## config.mk

```make
export PLATFORM = asap7
export DESIGN_NAME = nco_bank
export DESIGN_NICKNAME = d
export VERILOG_FILES = /design/src/rtl/nco_bank.sv
export SDC_FILE = /design/constraint.sdc
export NUM_CORES = 1
export LEC_CHECK = 0
export BUFFER_PORTS_ARGS = -buffer_cell BUFx2_ASAP7_75t_R
export CAP_MARGIN = 5
export CORE_UTILIZATION = 65
export CORNER = BC
export CTS_BUF_LIST = BUFx4_ASAP7_75t_R BUFx8_ASAP7_75t_R
export CTS_CLUSTER_DIAMETER = 5
export DETAILED_ROUTE_END_ITERATION = 12
export PLACE_DENSITY = 0.84
export SLEW_MARGIN = 20
export SYNTH_ARGS = -nofsm -noshare
export SYNTH_HDL_FRONTEND = slang
export SYNTH_SLANG_ARGS = --single-unit
```

## constraint.sdc

```tcl
# times in ps, capacitances in fF
create_clock -name clk -period 736 [get_ports clk]
set_input_delay 36.8 -clock clk [delete_from_list [all_inputs] [get_ports clk]]
set_output_delay 36.8 -clock clk [all_outputs]
set_load 5 [all_outputs]
```

## src/rtl/nco_bank.sv

```systemverilog
`default_nettype none
// ============================================================================
//  Module   : nco_bank
//  Purpose  : Bank of NUM_CH independent numerically controlled oscillators.
//             Each channel owns a phase accumulator with a runtime-programmable
//             increment, waveform mode and PWM duty. Configuration writes land
//             in per-channel shadow registers and are committed to the active
//             set on the channel's phase wrap, so frequency/duty/mode changes
//             never produce a truncated or glitched period.
//  Revision : 1.0 - initial release
// ----------------------------------------------------------------------------
//  Ports
//    clk         in   clock
//    rst_n       in   synchronous active-low reset
//    enable      in   1 = accumulators advance, 0 = all accumulators hold
//    cfg_valid   in   config write request
//    cfg_ready   out  combinational, ~cfg_busy[cfg_ch] (0 for absent channel)
//    cfg_ch      in   target channel
//    cfg_field   in   0 = increment, 1 = duty, 2 = mode, 3 = phase reset
//    cfg_data    in   write data
//    cfg_busy    out  per-channel shadow-pending flag
//    wave_out    out  registered waveform bit per channel
//    wrap_out    out  registered one-cycle pulse on accumulator wrap
//    lfsr_state  out  dither LFSR state (only with NCO_DITHER_EN)
//  Build option
//    NCO_DITHER_EN : when defined, a 16-bit Fibonacci LFSR (taps 16,14,13,11,
//                    seed 16'hACE1) supplies a per-channel carry-in to spread
//                    spurs at low increments. When undefined no LFSR exists.
// ============================================================================
module nco_bank #(
  parameter int NUM_CH     = 4,
  parameter int ACC_WIDTH  = 16,
  parameter int INC_WIDTH  = 16,
  parameter int DUTY_WIDTH = 8
) (
  input  logic                                           clk,
  input  logic                                           rst_n,
  input  logic                                           enable,
  input  logic                                           cfg_valid,
  output logic                                           cfg_ready,
  input  logic [((NUM_CH > 1) ? $clog2(NUM_CH) : 1)-1:0] cfg_ch,
  input  logic [1:0]                                     cfg_field,
  input  logic [INC_WIDTH-1:0]                           cfg_data,
  output logic [NUM_CH-1:0]                              cfg_busy,
  output logic [NUM_CH-1:0]                              wave_out,
  output logic [NUM_CH-1:0]                              wrap_out
`ifdef NCO_DITHER_EN
  ,
  output logic [15:0]                                    lfsr_state
`endif
);

  localparam int SUM_W = ACC_WIDTH + 1;

  localparam logic [1:0] C_FIELD_INC   = 2'd0;
  localparam logic [1:0] C_FIELD_DUTY  = 2'd1;
  localparam logic [1:0] C_FIELD_MODE  = 2'd2;
  localparam logic [1:0] C_FIELD_PHASE = 2'd3;

  localparam logic [1:0] C_MODE_SQUARE = 2'd0;
  localparam logic [1:0] C_MODE_PWM    = 2'd1;
  localparam logic [1:0] C_MODE_PULSE  = 2'd2;
  localparam logic [1:0] C_MODE_MUTE   = 2'd3;

  // --------------------------------------------------------------------------
  // Config handshake. A channel index beyond NUM_CH matches no channel, so
  // cfg_ready stays low and the write is dropped.
  // --------------------------------------------------------------------------
  always_comb begin
    cfg_ready = 1'b0;
    for (int i = 0; i < NUM_CH; i++) begin
      if (int'(cfg_ch) == i) begin
        cfg_ready = ~cfg_busy[i];
      end
    end
  end

  // --------------------------------------------------------------------------
  // Optional dither source
  // --------------------------------------------------------------------------
`ifdef NCO_DITHER_EN
  logic [15:0] lfsr_q;
  logic [15:0] lfsr_d;

  // Right-shifting Fibonacci form: taps 16,14,13,11 map to bits 0,2,3,5.
  always_comb begin
    lfsr_d = lfsr_q;
    if (enable) begin
      lfsr_d = {lfsr_q[0] ^ lfsr_q[2] ^ lfsr_q[3] ^ lfsr_q[5], lfsr_q[15:1]};
    end
  end

  always_ff @(posedge clk) begin
    if (!rst_n) begin
      lfsr_q <= 16'hACE1;
    end else begin
      lfsr_q <= lfsr_d;
    end
  end

  assign lfsr_state = lfsr_q;
`endif

  // --------------------------------------------------------------------------
  // Per-channel oscillator
  // --------------------------------------------------------------------------
  for (genvar g = 0; g < NUM_CH; g++) begin : g_ch
    // active configuration
    logic [ACC_WIDTH-1:0]  acc_q,     acc_d;
    logic [INC_WIDTH-1:0]  inc_q,     inc_d;
    logic [DUTY_WIDTH-1:0] duty_q,    duty_d;
    logic [1:0]            mode_q,    mode_d;
    // shadow configuration
    logic [INC_WIDTH-1:0]  sh_inc_q,  sh_inc_d;
    logic [DUTY_WIDTH-1:0] sh_duty_q, sh_duty_d;
    logic [1:0]            sh_mode_q, sh_mode_d;
    // status / outputs
    logic                  busy_q,    busy_d;
    logic                  wave_q,    wave_d;
    logic                  wrap_q,    wrap_d;

    logic                  w_hit;
    logic                  w_wr_shadow;
    logic                  w_phase_rst;
    logic                  w_cin;
    logic [SUM_W-1:0]      w_sum;
    logic                  w_wrap;
    logic                  w_commit;
    logic                  w_wave_new;

    assign w_hit = cfg_valid && cfg_ready && (int'(cfg_ch) == g);

`ifdef NCO_DITHER_EN
    assign w_cin = lfsr_q[g];
`else
    assign w_cin = 1'b0;
`endif

    always_comb begin
      w_wr_shadow = w_hit && (cfg_field != C_FIELD_PHASE);
      w_phase_rst = w_hit && (cfg_field == C_FIELD_PHASE);

      w_sum  = {1'b0, acc_q} + SUM_W'(inc_q) + SUM_W'(w_cin);
      // A phase reset overrides the add, so its carry must not be reported.
      w_wrap = enable && w_sum[ACC_WIDTH] && !w_phase_rst;

      // Commit needs a pending shadow from an earlier edge (busy_q). With a
      // zero increment or a halted bank the wrap would never come, so commit
      // on the first opportunity instead.
      w_commit = busy_q && (w_wrap || (inc_q == '0) || !enable);

      // accumulator
      acc_d = acc_q;
      if (w_phase_rst) begin
        acc_d = '0;
      end else if (enable) begin
        acc_d = w_sum[ACC_WIDTH-1:0];
      end

      // shadows, each loaded only by its own field
      sh_inc_d  = sh_inc_q;
      sh_duty_d = sh_duty_q;
      sh_mode_d = sh_mode_q;
      if (w_wr_shadow) begin
        case (cfg_field)
          C_FIELD_INC:  sh_inc_d  = cfg_data;
          C_FIELD_DUTY: sh_duty_d = cfg_data[DUTY_WIDTH-1:0];
          C_FIELD_MODE: sh_mode_d = cfg_data[1:0];
          default:      sh_inc_d  = sh_inc_q;
        endcase
      end

      // A write never coincides with a commit on the same channel because
      // writes are only accepted while busy_q is low.
      busy_d = busy_q;
      if (w_commit) begin
        busy_d = 1'b0;
      end
      if (w_wr_shadow) begin
        busy_d = 1'b1;
      end

      inc_d  = inc_q;
      duty_d = duty_q;
      mode_d = mode_q;
      if (w_commit) begin
        inc_d  = sh_inc_q;
        duty_d = sh_duty_q;
        mode_d = sh_mode_q;
      end

      // waveform from the post-update accumulator, using the mode/duty that
      // were active during this cycle
      case (mode_q)
        C_MODE_SQUARE: w_wave_new = acc_d[ACC_WIDTH-1];
        C_MODE_PWM:    w_wave_new = (acc_d[ACC_WIDTH-1 -: DUTY_WIDTH] < duty_q);
        C_MODE_PULSE:  w_wave_new = w_wrap;
        C_MODE_MUTE:   w_wave_new = 1'b0;
        default:       w_wave_new = 1'b0;
      endcase

      if (enable || w_phase_rst) begin
        wave_d = w_wave_new;
      end else if (mode_q == C_MODE_PULSE) begin
        wave_d = 1'b0;
      end else begin
        wave_d = wave_q;
      end

      wrap_d = w_wrap;
    end

    always_ff @(posedge clk) begin
      if (!rst_n) begin
        acc_q     <= '0;
        inc_q     <= '0;
        duty_q    <= '0;
        mode_q    <= C_MODE_SQUARE;
        sh_inc_q  <= '0;
        sh_duty_q <= '0;
        sh_mode_q <= C_MODE_SQUARE;
        busy_q    <= 1'b0;
        wave_q    <= 1'b0;
        wrap_q    <= 1'b0;
      end else begin
        acc_q     <= acc_d;
        inc_q     <= inc_d;
        duty_q    <= duty_d;
        mode_q    <= mode_d;
        sh_inc_q  <= sh_inc_d;
        sh_duty_q <= sh_duty_d;
        sh_mode_q <= sh_mode_d;
        busy_q    <= busy_d;
        wave_q    <= wave_d;
        wrap_q    <= wrap_d;
      end
    end

    assign cfg_busy[g] = busy_q;
    assign wave_out[g] = wave_q;
    assign wrap_out[g] = wrap_q;
  end

endmodule
`default_nettype wire

```

# [Word level (Yosys, flattened, before mapping)]
# Cells that the tools add are included.
[totals] ff_bits=284 output_inout_bits=13 in_bits=24
[classes] n_reduce_logical=76 n_lt_le_gt_ge=4 n_mux=32 bitwise=5 addsub=4 eq_ne=19
[ops] operator="16-bit 2-to-1 mux" count=8
[ops] operator="16-bit by 16-bit adder with 17-bit output" count=4
[ops] operator="16-bit zero test" count=4
[ops] operator="8-bit < comparator" count=4
[ops] operator="1-bit logical AND" count=25
[ops] operator="2-bit equality test, second input constant" count=12
[ops] operator="2-bit AND reduction" count=12
[ops] operator="1-bit 2-to-1 mux" count=20
[ops] operator="1-bit one-hot mux with 4 select lines" count=4
[ops] operator="2-bit nonzero test" count=8
[ops] operator="2-bit by 1-bit equality test with 1-bit output, second input constant" count=6
[ops] operator="2-bit zero test" count=6
[ops] operator="1-bit logical OR" count=12
[ops] operator="2-bit OR reduction" count=4
[ops] operator="1-bit zero test" count=5
[ops] operator="1-bit inverter" count=5
[ops] operator="2-bit != test, second input constant" count=1

# [Depth between registers and ports, before layout]
# Gate-level depths: netlist of the first run.
[logic_depth] ltp_word=15 ltp_mapped=15 depth_no_buf=14

# [Least setup slack after synthesis of the first run]
# No wires, ideal clock.
[synth_path] path_type="flip-flop to flip-flop" start="register g_ch[2].inc_q[0]" end="register g_ch[2].inc_q[9]" setup_slack_ps=370.1 setup_ps=15.2 arrival_time_ps=350.7 path_stages_with_launch=16 cell_sequence="DFFHQNx1 > NOR2x1 > FAx1 > MAJx2 > MAJx2 > OA21x2 > OA21x2 > OAI21x1 > MAJx2 > AO221x1 > AO22x1 > AO221x1 > AND2x2 > BUFx2 > NAND2x1 > OA211x2"
[synth_between] elab_chain_cells=6 word_cells_on_any_way=7 classes_between="add/sub: 1; reduce/logical: 6"
[synth_rtl] element="start: declaration" line_no="110" rtl="logic [INC_WIDTH-1:0] inc_q, inc_d;"
[synth_rtl] element="start signal: assignment" line_no="227" rtl="inc_q <= inc_d;"
[synth_rtl] element="16-bit by 16-bit adder with 17-bit output" line_no="143" rtl="w_sum = {1'b0, acc_q} + SUM_W'(inc_q) + SUM_W'(w_cin);"
[synth_rtl] element="1-bit logical AND (2 in a row)" line_no="145" rtl="w_wrap = enable && w_sum[ACC_WIDTH] && !w_phase_rst;"
[synth_rtl] element="1-bit logical OR * (2 in a row)" line_no="150" rtl="w_commit = busy_q && (w_wrap || (inc_q == '0) || !enable);"
[synth_rtl] element="1-bit logical AND *" line_no="150"
# Mark *: on every way between the ends. The rest lies on a longest branch, timed or not.
# A chain may end at the register's enable or synchronous reset.

# [Worst setup path after layout of the first run]
[layout_path] start="register g_ch[0].inc_q[0]" end="register g_ch[0].inc_q[4]"
[layout_between] elab_chain_cells=6 word_cells_on_any_way=7 classes_between="add/sub: 1; reduce/logical: 6"
[layout_rtl] element="start: declaration" line_no="110"
[layout_rtl] element="start signal: assignment" line_no="227"
[layout_rtl] element="16-bit by 16-bit adder with 17-bit output" line_no="143"
[layout_rtl] element="1-bit logical AND (2 in a row)" line_no="145"
[layout_rtl] element="1-bit logical OR * (2 in a row)" line_no="150"
[layout_rtl] element="1-bit logical AND *" line_no="150"
# Marks and branches as above.

==> reports/qor.csv, run 1 <==
stage,metric,value,unit
drt,wl_m2,1740,um
drt,total_wire_length_after_detailed_routing,4654,um
setup_path,timing.setup.critical_path_class,reg -> reg,
clock_tree,h-tree-depth,2,
grt,grt_start_max_net_pins,114,
timing,final_min_period_over_clock_period,60.81,%
floorplanning,core_region_area,362.3,sq um
logic_synthesis,synth_cells,1834,
grt,number_of_global_route_vias_before_repair,14629,
setup_path,path_buf_inv,1,
layout,finish.net_count,1841,
grt,grt_remaining_overflow,0,
setup_path,worstPathCellList,NOR2x1 > FAx1 > MAJx2 > OA221x2 > AO211x2 > AND2x2 > OAI21x1 > MAJx2 > MAJx2 > AOI221x1 > NOR2x1 > BUFx3 > NAND2x1 > OA211x2,
setup_path,cpLargestDelayFamily,simple AND/OR/NAND/NOR gates,
floorplanning,io_pins,37,
drt,dr_total_vias,16511,
logic_synthesis,synth_nets,1862,
setup_path,cp-start-kind,register,
logic_synthesis,synth_area,240.4,sq um
setup_path,worst_r2r_path_depth,14,
setup_path,reg2reg_slack,288,ps
timing,setup-tns-final,0,ps
setup_path,crit_slowest_cell,NOR2x1,
setup_path,r2r_end,g_ch[0].inc_q[4]$_SDFFE_PN0P_,
setup_path,worstSetupEndpoint,g_ch[0].inc_q[4]$_SDFFE_PN0P_,
floorplanning,placementRows,70,
setup_path,rr_startpoint,g_ch[0].inc_q[0]$_SDFFE_PN0P_,
drt,route.m4.wl,520,um
drt,detailroute.wirelength.m3,2263,um
clock_tree,cts.sinks,284,
power,ir_drop,1.882,mV
logic_synthesis,synthesis.yosys.warnings,1,
logic_synthesis,yosys.cell_types.count,43,
layout,register_area,82.81,sq um
layout,antennaDiodeCount,0,
clock_tree,clock_tree_from_tritoncts,done,
logic_synthesis,synth.avg_cell_area,0.1311,sq um
setup_path,critPathMostFrequentCell,MAJx2,
timing,skew,5.977,ps
timing,setup-violations-final,0,
layout,relative_area_change_from_synthesis_to_final_layout,4.166,%
placed_design,hpwlAfterDp,3153,um
placed_design,finalWeightedCongestion,0.5981,
drt,drt_pre_antenna_iters,4,
drt,routedWlPerCell,2.347,um
timing,finalMaxSlewViolations,0,
floorplanning,die-width,21.23,um
timing,fin_worst_hold_slack,5.987,ps
grt,global_route_wire_length_before_repair,7301,um
setup_path,timing.critical_path.fanout_max,36,
layout,multiInputGateArea,140.9,sq um
setup_path,origin_of_the_worst_setup_path,g_ch[0].inc_q[0]$_SDFFE_PN0P_,
setup_path,crit_arrival,518,ps
clock_tree,clk_path_buf_depth,3,
setup_path,critPathMaxStageDelay,95,ps
setup_path,crit_cells,14,
layout,most-common-layout-cells,"284 x NAND2x1, 284 x DFFHQNx1, 240 x OA211x2",
clock_tree,clk-insertion-delay-late,76,ps
timing,rsz0062_at_grt,false,
worst_hold_path,holdCritPathClass,in -> reg,
setup_path,data_required_time_of_the_critical_path,806,ps
clock_tree,cts_buffers,41,
power,static-leakage-power,172.1,nW
outcome,result_of_the_run,"finished, final reports clean",
drt,detail_route.iter0.violations,502,
timing,worst_slew_pin_slew,223.0,ps
timing,max_freq,2234,MHz
timing,hold_violation_total_from_the_final_report,0,
drt,drc,0,
floorplanning,initial_core_util,66.36,%
clock_tree,cts.clk_slew.worst_paths,12,ps
layout,nFillCells,1711,
power,fin_total_pwr,1.369,mW
drt,routed_via_density,8.326,
clock_tree,clk_root_buffer_cell,BUFx4,
job,timing.max_cap.violations,0,
clock_tree,cts.repair.resized,0,
logic_synthesis,yosysSeqAreaShare,34.44,%
drt,final_antenna_net_count,0,
setup_path,timing.critical_path.to_type,register,
floorplanning,die_height,21.23,um
logic_synthesis,synth-seq-cells,284,
layout,fraction_of_layout_cells_with_a_size_suffix_above_1,39.61,%
timing,timing.final.crit_period,447.5,ps
timing,slew_headroom,30.30,%
power,cellPowerDensity,5467,nW/um^2
floorplanning,fp.dieArea,450.8,sq um
grt,global_route_usage_over_all_layers,12.19,%
placed_design,buffer_ports.inserted,36,
==> layer usage <==
layer	global-route usage, %	vias up	share of wire, %
M7	0	-	0
M6	0	0	0.064
M5	2.938	2	2.7
M4	2.728	111	11
M3	24.20	1008	49
M2	29.49	8983	37
M1	-	6407	-
==> state kept, by name, indices dropped and copies added (netlist names) <==
register,count
g_ch.sh_duty_q,32
g_ch.sh_inc_q,64
g_ch.acc_q,64
g_ch.sh_mode_q,8
g_ch.duty_q,32
g_ch.busy_q,4
g_ch.mode_q,8
g_ch.inc_q,64
g_ch.wave_q,4
g_ch.wrap_q,4
==> repair_timing <==
action,4_1_cts,5_1_grt
setup endpoints to repair,0,0
setup buffers,0,0
hold buffers,23,3
hold endpoints to repair,81,6
==> worst min-delay path by stage <==
stage / startpoint / to / slack [ps] / cells past startpoint
floorplan: g_ch[3].acc_q[1]$_SDFFE_PP0P_ / g_ch[3].acc_q[1]$_SDFFE_PP0P_ / 47 / 2
CTS: cfg_data[13] / g_ch[3].sh_inc_q[13]$_SDFFE_PN0P_ / 0.2 / 3
finish: cfg_data[9] / g_ch[1].sh_inc_q[9]$_SDFFE_PN0P_ / 6 / 3
global route: cfg_data[9] / g_ch[1].sh_inc_q[9]$_SDFFE_PN0P_ / 1 / 3
global placement: g_ch[3].acc_q[1]$_SDFFE_PP0P_ / g_ch[3].acc_q[1]$_SDFFE_PP0P_ / 49 / 2
detailed placement: g_ch[3].acc_q[1]$_SDFFE_PP0P_ / g_ch[3].acc_q[1]$_SDFFE_PP0P_ / 50 / 2
==> Yosys cell counts <==
cell | n | area, sq um
AO211x2 | 9 | 2.100
AOI22x1 | 3 | 0.4374
AOI221x1 | 6 | 1.225
AOI211x1 | 16 | 2.799
OA221x2 | 1 | 0.2333
NOR3x1 | 5 | 0.8019
XNOR2x2 | 44 | 7.057
AO32x1 | 6 | 0.6998
OR3x1 | 41 | 3.587
AO31x2 | 9 | 2.100
DFFHQNx1 | 284 | 82.81
OR2x2 | 41 | 3.587
XOR2x1 | 1 | 0.1750
INVx1 | 156 | 6.823
AO22x1 | 10 | 1.312
OR4x1 | 17 | 1.735
OA22x2 | 10 | 1.458
AND4x1 | 36 | 3.674
FAx1 | 4 | 0.8165
OAI22x1 | 8 | 1.166
AO221x1 | 20 | 2.916
NOR2x2 | 2 | 0.2916
XOR2x2 | 44 | 7.057
OA31x2 | 8 | 1.750
OA222x2 | 3 | 0.5249
BUFx6f | 3 | 0.4374
NAND3x1 | 9 | 1.443
AND2x2 | 80 | 6.998
AND5x1 | 14 | 1.633
AO21x1 | 29 | 2.537
NOR2x1 | 34 | 2.974
AND3x1 | 72 | 6.299
OAI21x1 | 28 | 3.266
MAJx2 | 58 | 7.611
BUFx2 | 119 | 8.675
OA211x2 | 240 | 27.99
OR5x1 | 5 | 0.5832
OA33x2 | 1 | 0.1458
NAND2x1 | 284 | 24.84
OA21x2 | 39 | 3.980
BUFx3 | 9 | 0.7873
AOI21x1 | 25 | 2.916
AO222x2 | 1 | 0.1750
==> where the power goes <==
group	internal, mW	leakage (nW)	total [mW]	switching [mW]
registers	0.613	46.7	0.640	0.0268
logic	0.0850	117	0.171	0.0863
clock network	0.302	8.56	0.558	0.256
total	1.00	172	1.37	0.369
==> cell type report <==
class / count / area share, %
Multi-Input combinational cell: 1263 / 56.26
Sequential cell: 284 / 33.07
Clock buffer: 52 / 3.283
Inverter: 156 / 2.724
Timing Repair Buffer: 67 / 1.985
Tap cell: 140 / 1.630
Clock inverter: 21 / 1.054
==> per-stage QoR <==
stage | instances | setup WS (ps) | util (%) | area [sq um]
finish | 1983 | 288.5 | 69.13 | 250.5
global route | 1983 | 273.0 | 69.13 | 250.5
CTS | 1980 | 296.9 | 69.07 | 250.2
detailed placement | 1884 | 292.7 | 65.61 | 237.7
global placement | 1884 | 299.3 | 65.61 | 237.7
floorplan | 1834 | 370.1 | - | 240.4
==> tightest hold or removal path, delay by kind of cell <==
kind,cells,cell delay [ps]
buf+inv,2,30
compound gates,1,24
==> logic make-up after synthesis <==
group | after synthesis | synth area share [%]
buf+inv | 287 | 6.955
flops | 284 | 34.44
fa+ha+maj | 62 | 3.505
xor+xnor | 89 | 5.943
compound gates | 472 | 24.84
simple gates | 640 | 24.31
Note: power is estimated with default switching activity, not from simulation.
==> run 2, diff against run 1 <==
--- a/config.mk
+++ b/config.mk
@@ -7,12 +7,12 @@
 export LEC_CHECK = 0
 export BUFFER_PORTS_ARGS = -buffer_cell BUFx2_ASAP7_75t_R
 export CAP_MARGIN = 5
-export CORE_UTILIZATION = 65
+export CORE_UTILIZATION = 58
 export CORNER = BC
 export CTS_BUF_LIST = BUFx4_ASAP7_75t_R BUFx8_ASAP7_75t_R
 export CTS_CLUSTER_DIAMETER = 5
 export DETAILED_ROUTE_END_ITERATION = 12
-export PLACE_DENSITY = 0.84
+export PLACE_DENSITY = 0.8
 export SLEW_MARGIN = 20
 export SYNTH_ARGS = -nofsm -noshare
 export SYNTH_HDL_FRONTEND = slang
==> constraint.sdc (replaced) <==
# times in ps, capacitances in fF
create_clock -name clk -period 400 [get_ports clk]
set_input_delay 20 -clock clk [delete_from_list [all_inputs] [get_ports clk]]
set_output_delay 20 -clock clk [all_outputs]
set_load 5 [all_outputs]
==> run 2 against run 1 <==
  * Core utilization down 6.7 points
  * Setup slack got worse by 270 ps
  * Power grew 87%
  * Register-to-register slack worse by 270 ps
  * Sequential cell count is the same
  * Hold slack got worse by 0.53 ps
  * Critical path depth grew 1
  * Final area is 2.5% higher
  * Clock skew is 0.71 ps lower
  * Non-clock buffer count is 57 higher
  * Critical path type unchanged
==> reports/qor.csv, run 2 (synthesized netlist as in run 1, its figures left out) <==
stage,metric,value,unit
drt,drc,0,
setup_path,worstSetupEndpoint,g_ch[3].mode_q[0]$_SDFFE_PN0P_,
setup_path,reg2reg_slack,20,ps
layout,most-common-layout-cells,"284 x NAND2x1, 284 x DFFHQNx1, 240 x OA211x2",
setup_path,crit_arrival,452,ps
drt,dr_total_vias,16754,
timing,timing.final.crit_period,380.0,ps
floorplanning,core_region_area,411.2,sq um
grt,global_route_usage_over_all_layers,11.33,%
grt,global_route_wire_length_before_repair,7539,um
layout,antennaDiodeCount,0,
timing,setup-violations-final,0,
layout,fraction_of_layout_cells_with_a_size_suffix_above_1,41.45,%
setup_path,timing.critical_path.fanout_max,19,
power,ir_drop,3.188,mV
drt,total_wire_length_after_detailed_routing,4827,um
setup_path,data_required_time_of_the_critical_path,472,ps
drt,drt_pre_antenna_iters,5,
floorplanning,initial_core_util,58.48,%
floorplanning,die_height,22.36,um
power,fin_total_pwr,2.557,mW
clock_tree,clk-insertion-delay-late,76,ps
drt,final_antenna_net_count,0,
layout,relative_area_change_from_synthesis_to_final_layout,6.822,%
grt,number_of_global_route_vias_before_repair,15294,
layout,area_of_all_placed_cells_without_fillers,256.8,sq um
clock_tree,cts_setup_buffers,0,
floorplanning,fp.dieArea,500.0,sq um
outcome,result_of_the_run,"finished, final reports clean",
setup_path,critPathMostFrequentCell,MAJx2,
power,static-leakage-power,177.6,nW
timing,setup-tns-final,0,ps
setup_path,cp-start-kind,register,
setup_path,rr_startpoint,g_ch[3].inc_q[1]$_SDFFE_PN0P_,
clock_tree,cts.sinks,284,
setup_path,timing.setup.critical_path_class,reg -> reg,
setup_path,timing.critical_path.to_type,register,
setup_path,worst_r2r_path_depth,15,
setup_path,r2r_end,g_ch[3].mode_q[0]$_SDFFE_PN0P_,
setup_path,worstPathCellList,INVx1 > FAx1 > MAJx2 > OAI21x1 > AOI211x1 > OA21x2 > MAJx2 > MAJx2 > MAJx2 > MAJx2 > OA211x2 > NOR2x2 > BUFx6f > NAND2x1 > OA211x2,
timing,worst_slew_pin_slew,222.5,ps
setup_path,path_buf_inv,2,
setup_path,crit_slowest_cell,DFFHQNx1,
placed_design,place_area,240.7,sq um
floorplanning,placementRows,75,
worst_hold_path,holdCritPathClass,in -> reg,
setup_path,cpLargestDelayFamily,adder cells,
job,timing.max_cap.violations,0,
placed_design,placement.setup.worst_slack,17.27,ps
floorplanning,die-width,22.36,um
placed_design,buffer_ports.inserted,36,
timing,finalMaxSlewViolations,0,
timing,hold_violation_total_from_the_final_report,0,
timing,post-route-worst-setup-slack,19.99,ps
placed_design,finalWeightedCongestion,0.5709,
clock_tree,cts.clk_slew.worst_paths,13,ps
grt,grt_start_max_net_pins,126,
drt,detail_route.iter0.violations,490,
clock_tree,cts_buffers,41,
setup_path,critPathMaxStageDelay,43,ps
clock_tree,clock_tree_from_tritoncts,done,
layout,finish.net_count,1898,
timing,skew,5.263,ps
floorplanning,io_pins,37,
timing,rsz0062_at_grt,false,
clock_tree,h-tree-depth,2,
power,cellPowerDensity,9956,nW/um^2
setup_path,crit_cells,15,
drt,routed_via_density,8.169,
setup_path,origin_of_the_worst_setup_path,g_ch[3].inc_q[1]$_SDFFE_PN0P_,
layout,largestRegisters,"g_ch.acc_q: 64 flops, g_ch.inc_q: 64 flops, g_ch.sh_inc_q: 64 flops",
clock_tree,clk_path_buf_depth,3,
timing,max_freq,2631,MHz
timing,final_min_period_over_clock_period,95.00,%
drt,routedWlPerCell,2.353,um
clock_tree,clk_root_buffer_cell,BUFx4,
placed_design,hpwlAfterDp,3333,um
grt,grt_remaining_overflow,0,
timing,slew_headroom,30.46,%
run 2: stage by stage:
stage | hold WS, ps | util [%] | instances
2_1_floorplan | 31.08 | - | 1834
3_3_place_gp | 48.60 | 58.54 | 1920
3_5_place_dp | 48.76 | 58.54 | 1920
4_1_cts | 0.6800 | 62.41 | 2048
5_1_grt | 0.3500 | 62.47 | 2051
6_report | 5.456 | 62.47 | 2051
run 2: worst register-to-register path: cells and delay by family (launching register included):
kind | cells | stage delay (ps)
AND/OR/NAND/NOR | 2 | 32
buffers and inverters | 2 | 44
flip-flops | 1 | 43
adder cells (fa/ha/maj) | 6 | 138
AO/OA/AOI/OAI | 5 | 121
run 2: worst min-delay path by stage:
stage                             startpoint                                end  slack (ps)  cells past startpoint
2_1_floorplan                    cfg_data[2]  g_ch[0].sh_duty_q[2]$_SDFFE_PN0P_          31                      1
6_report                         cfg_data[5]   g_ch[1].sh_inc_q[5]$_SDFFE_PN0P_           5                      4
4_1_cts                          cfg_data[3]   g_ch[1].sh_inc_q[3]$_SDFFE_PN0P_         0.7                      4
3_5_place_dp   g_ch[3].acc_q[1]$_SDFFE_PP0P_      g_ch[3].acc_q[1]$_SDFFE_PP0P_          49                      2
3_3_place_gp   g_ch[3].acc_q[1]$_SDFFE_PP0P_      g_ch[3].acc_q[1]$_SDFFE_PP0P_          49                      2
5_1_grt                          cfg_data[5]   g_ch[1].sh_inc_q[5]$_SDFFE_PN0P_         0.3                      4
run 2: layer usage:
layer / GRT usage [%] / vias to the layer above / wire (um)
M1: - / 6520 / -
M2: 25.46 / 9234 / 1726
M3: 24.36 / 902 / 2482
M4: 2.396 / 98 / 495
M5: 2.560 / 0 / 122
M6: 0 / 0 / 0
M7: 0 / - / 0
run 2: power breakdown:
part	switching (mW)	internal, mW	leakage, nW	total [mW]
clock network	0.481	0.576	8.86	1.06
logic	0.164	0.160	122	0.325
registers	0.0478	1.13	46.7	1.18
run 2: what timing repair did:
item | CTS | global route
hold buffers | 54 | 3
resized for setup | 0 | 0
hold endpoints to repair | 112 | 4
run 2: area by class of cell:
class | count | area [sq um]
Inverter | 156 | 6.823
Timing Repair Buffer | 124 | 9.914
Tap cell | 150 | 4.374
Multi-Input combinational cell | 1263 | 140.9
Sequential cell | 284 | 82.81
Clock inverter | 21 | 3.543
Clock buffer | 53 | 8.471
Fill cell | 1960 | 154.3
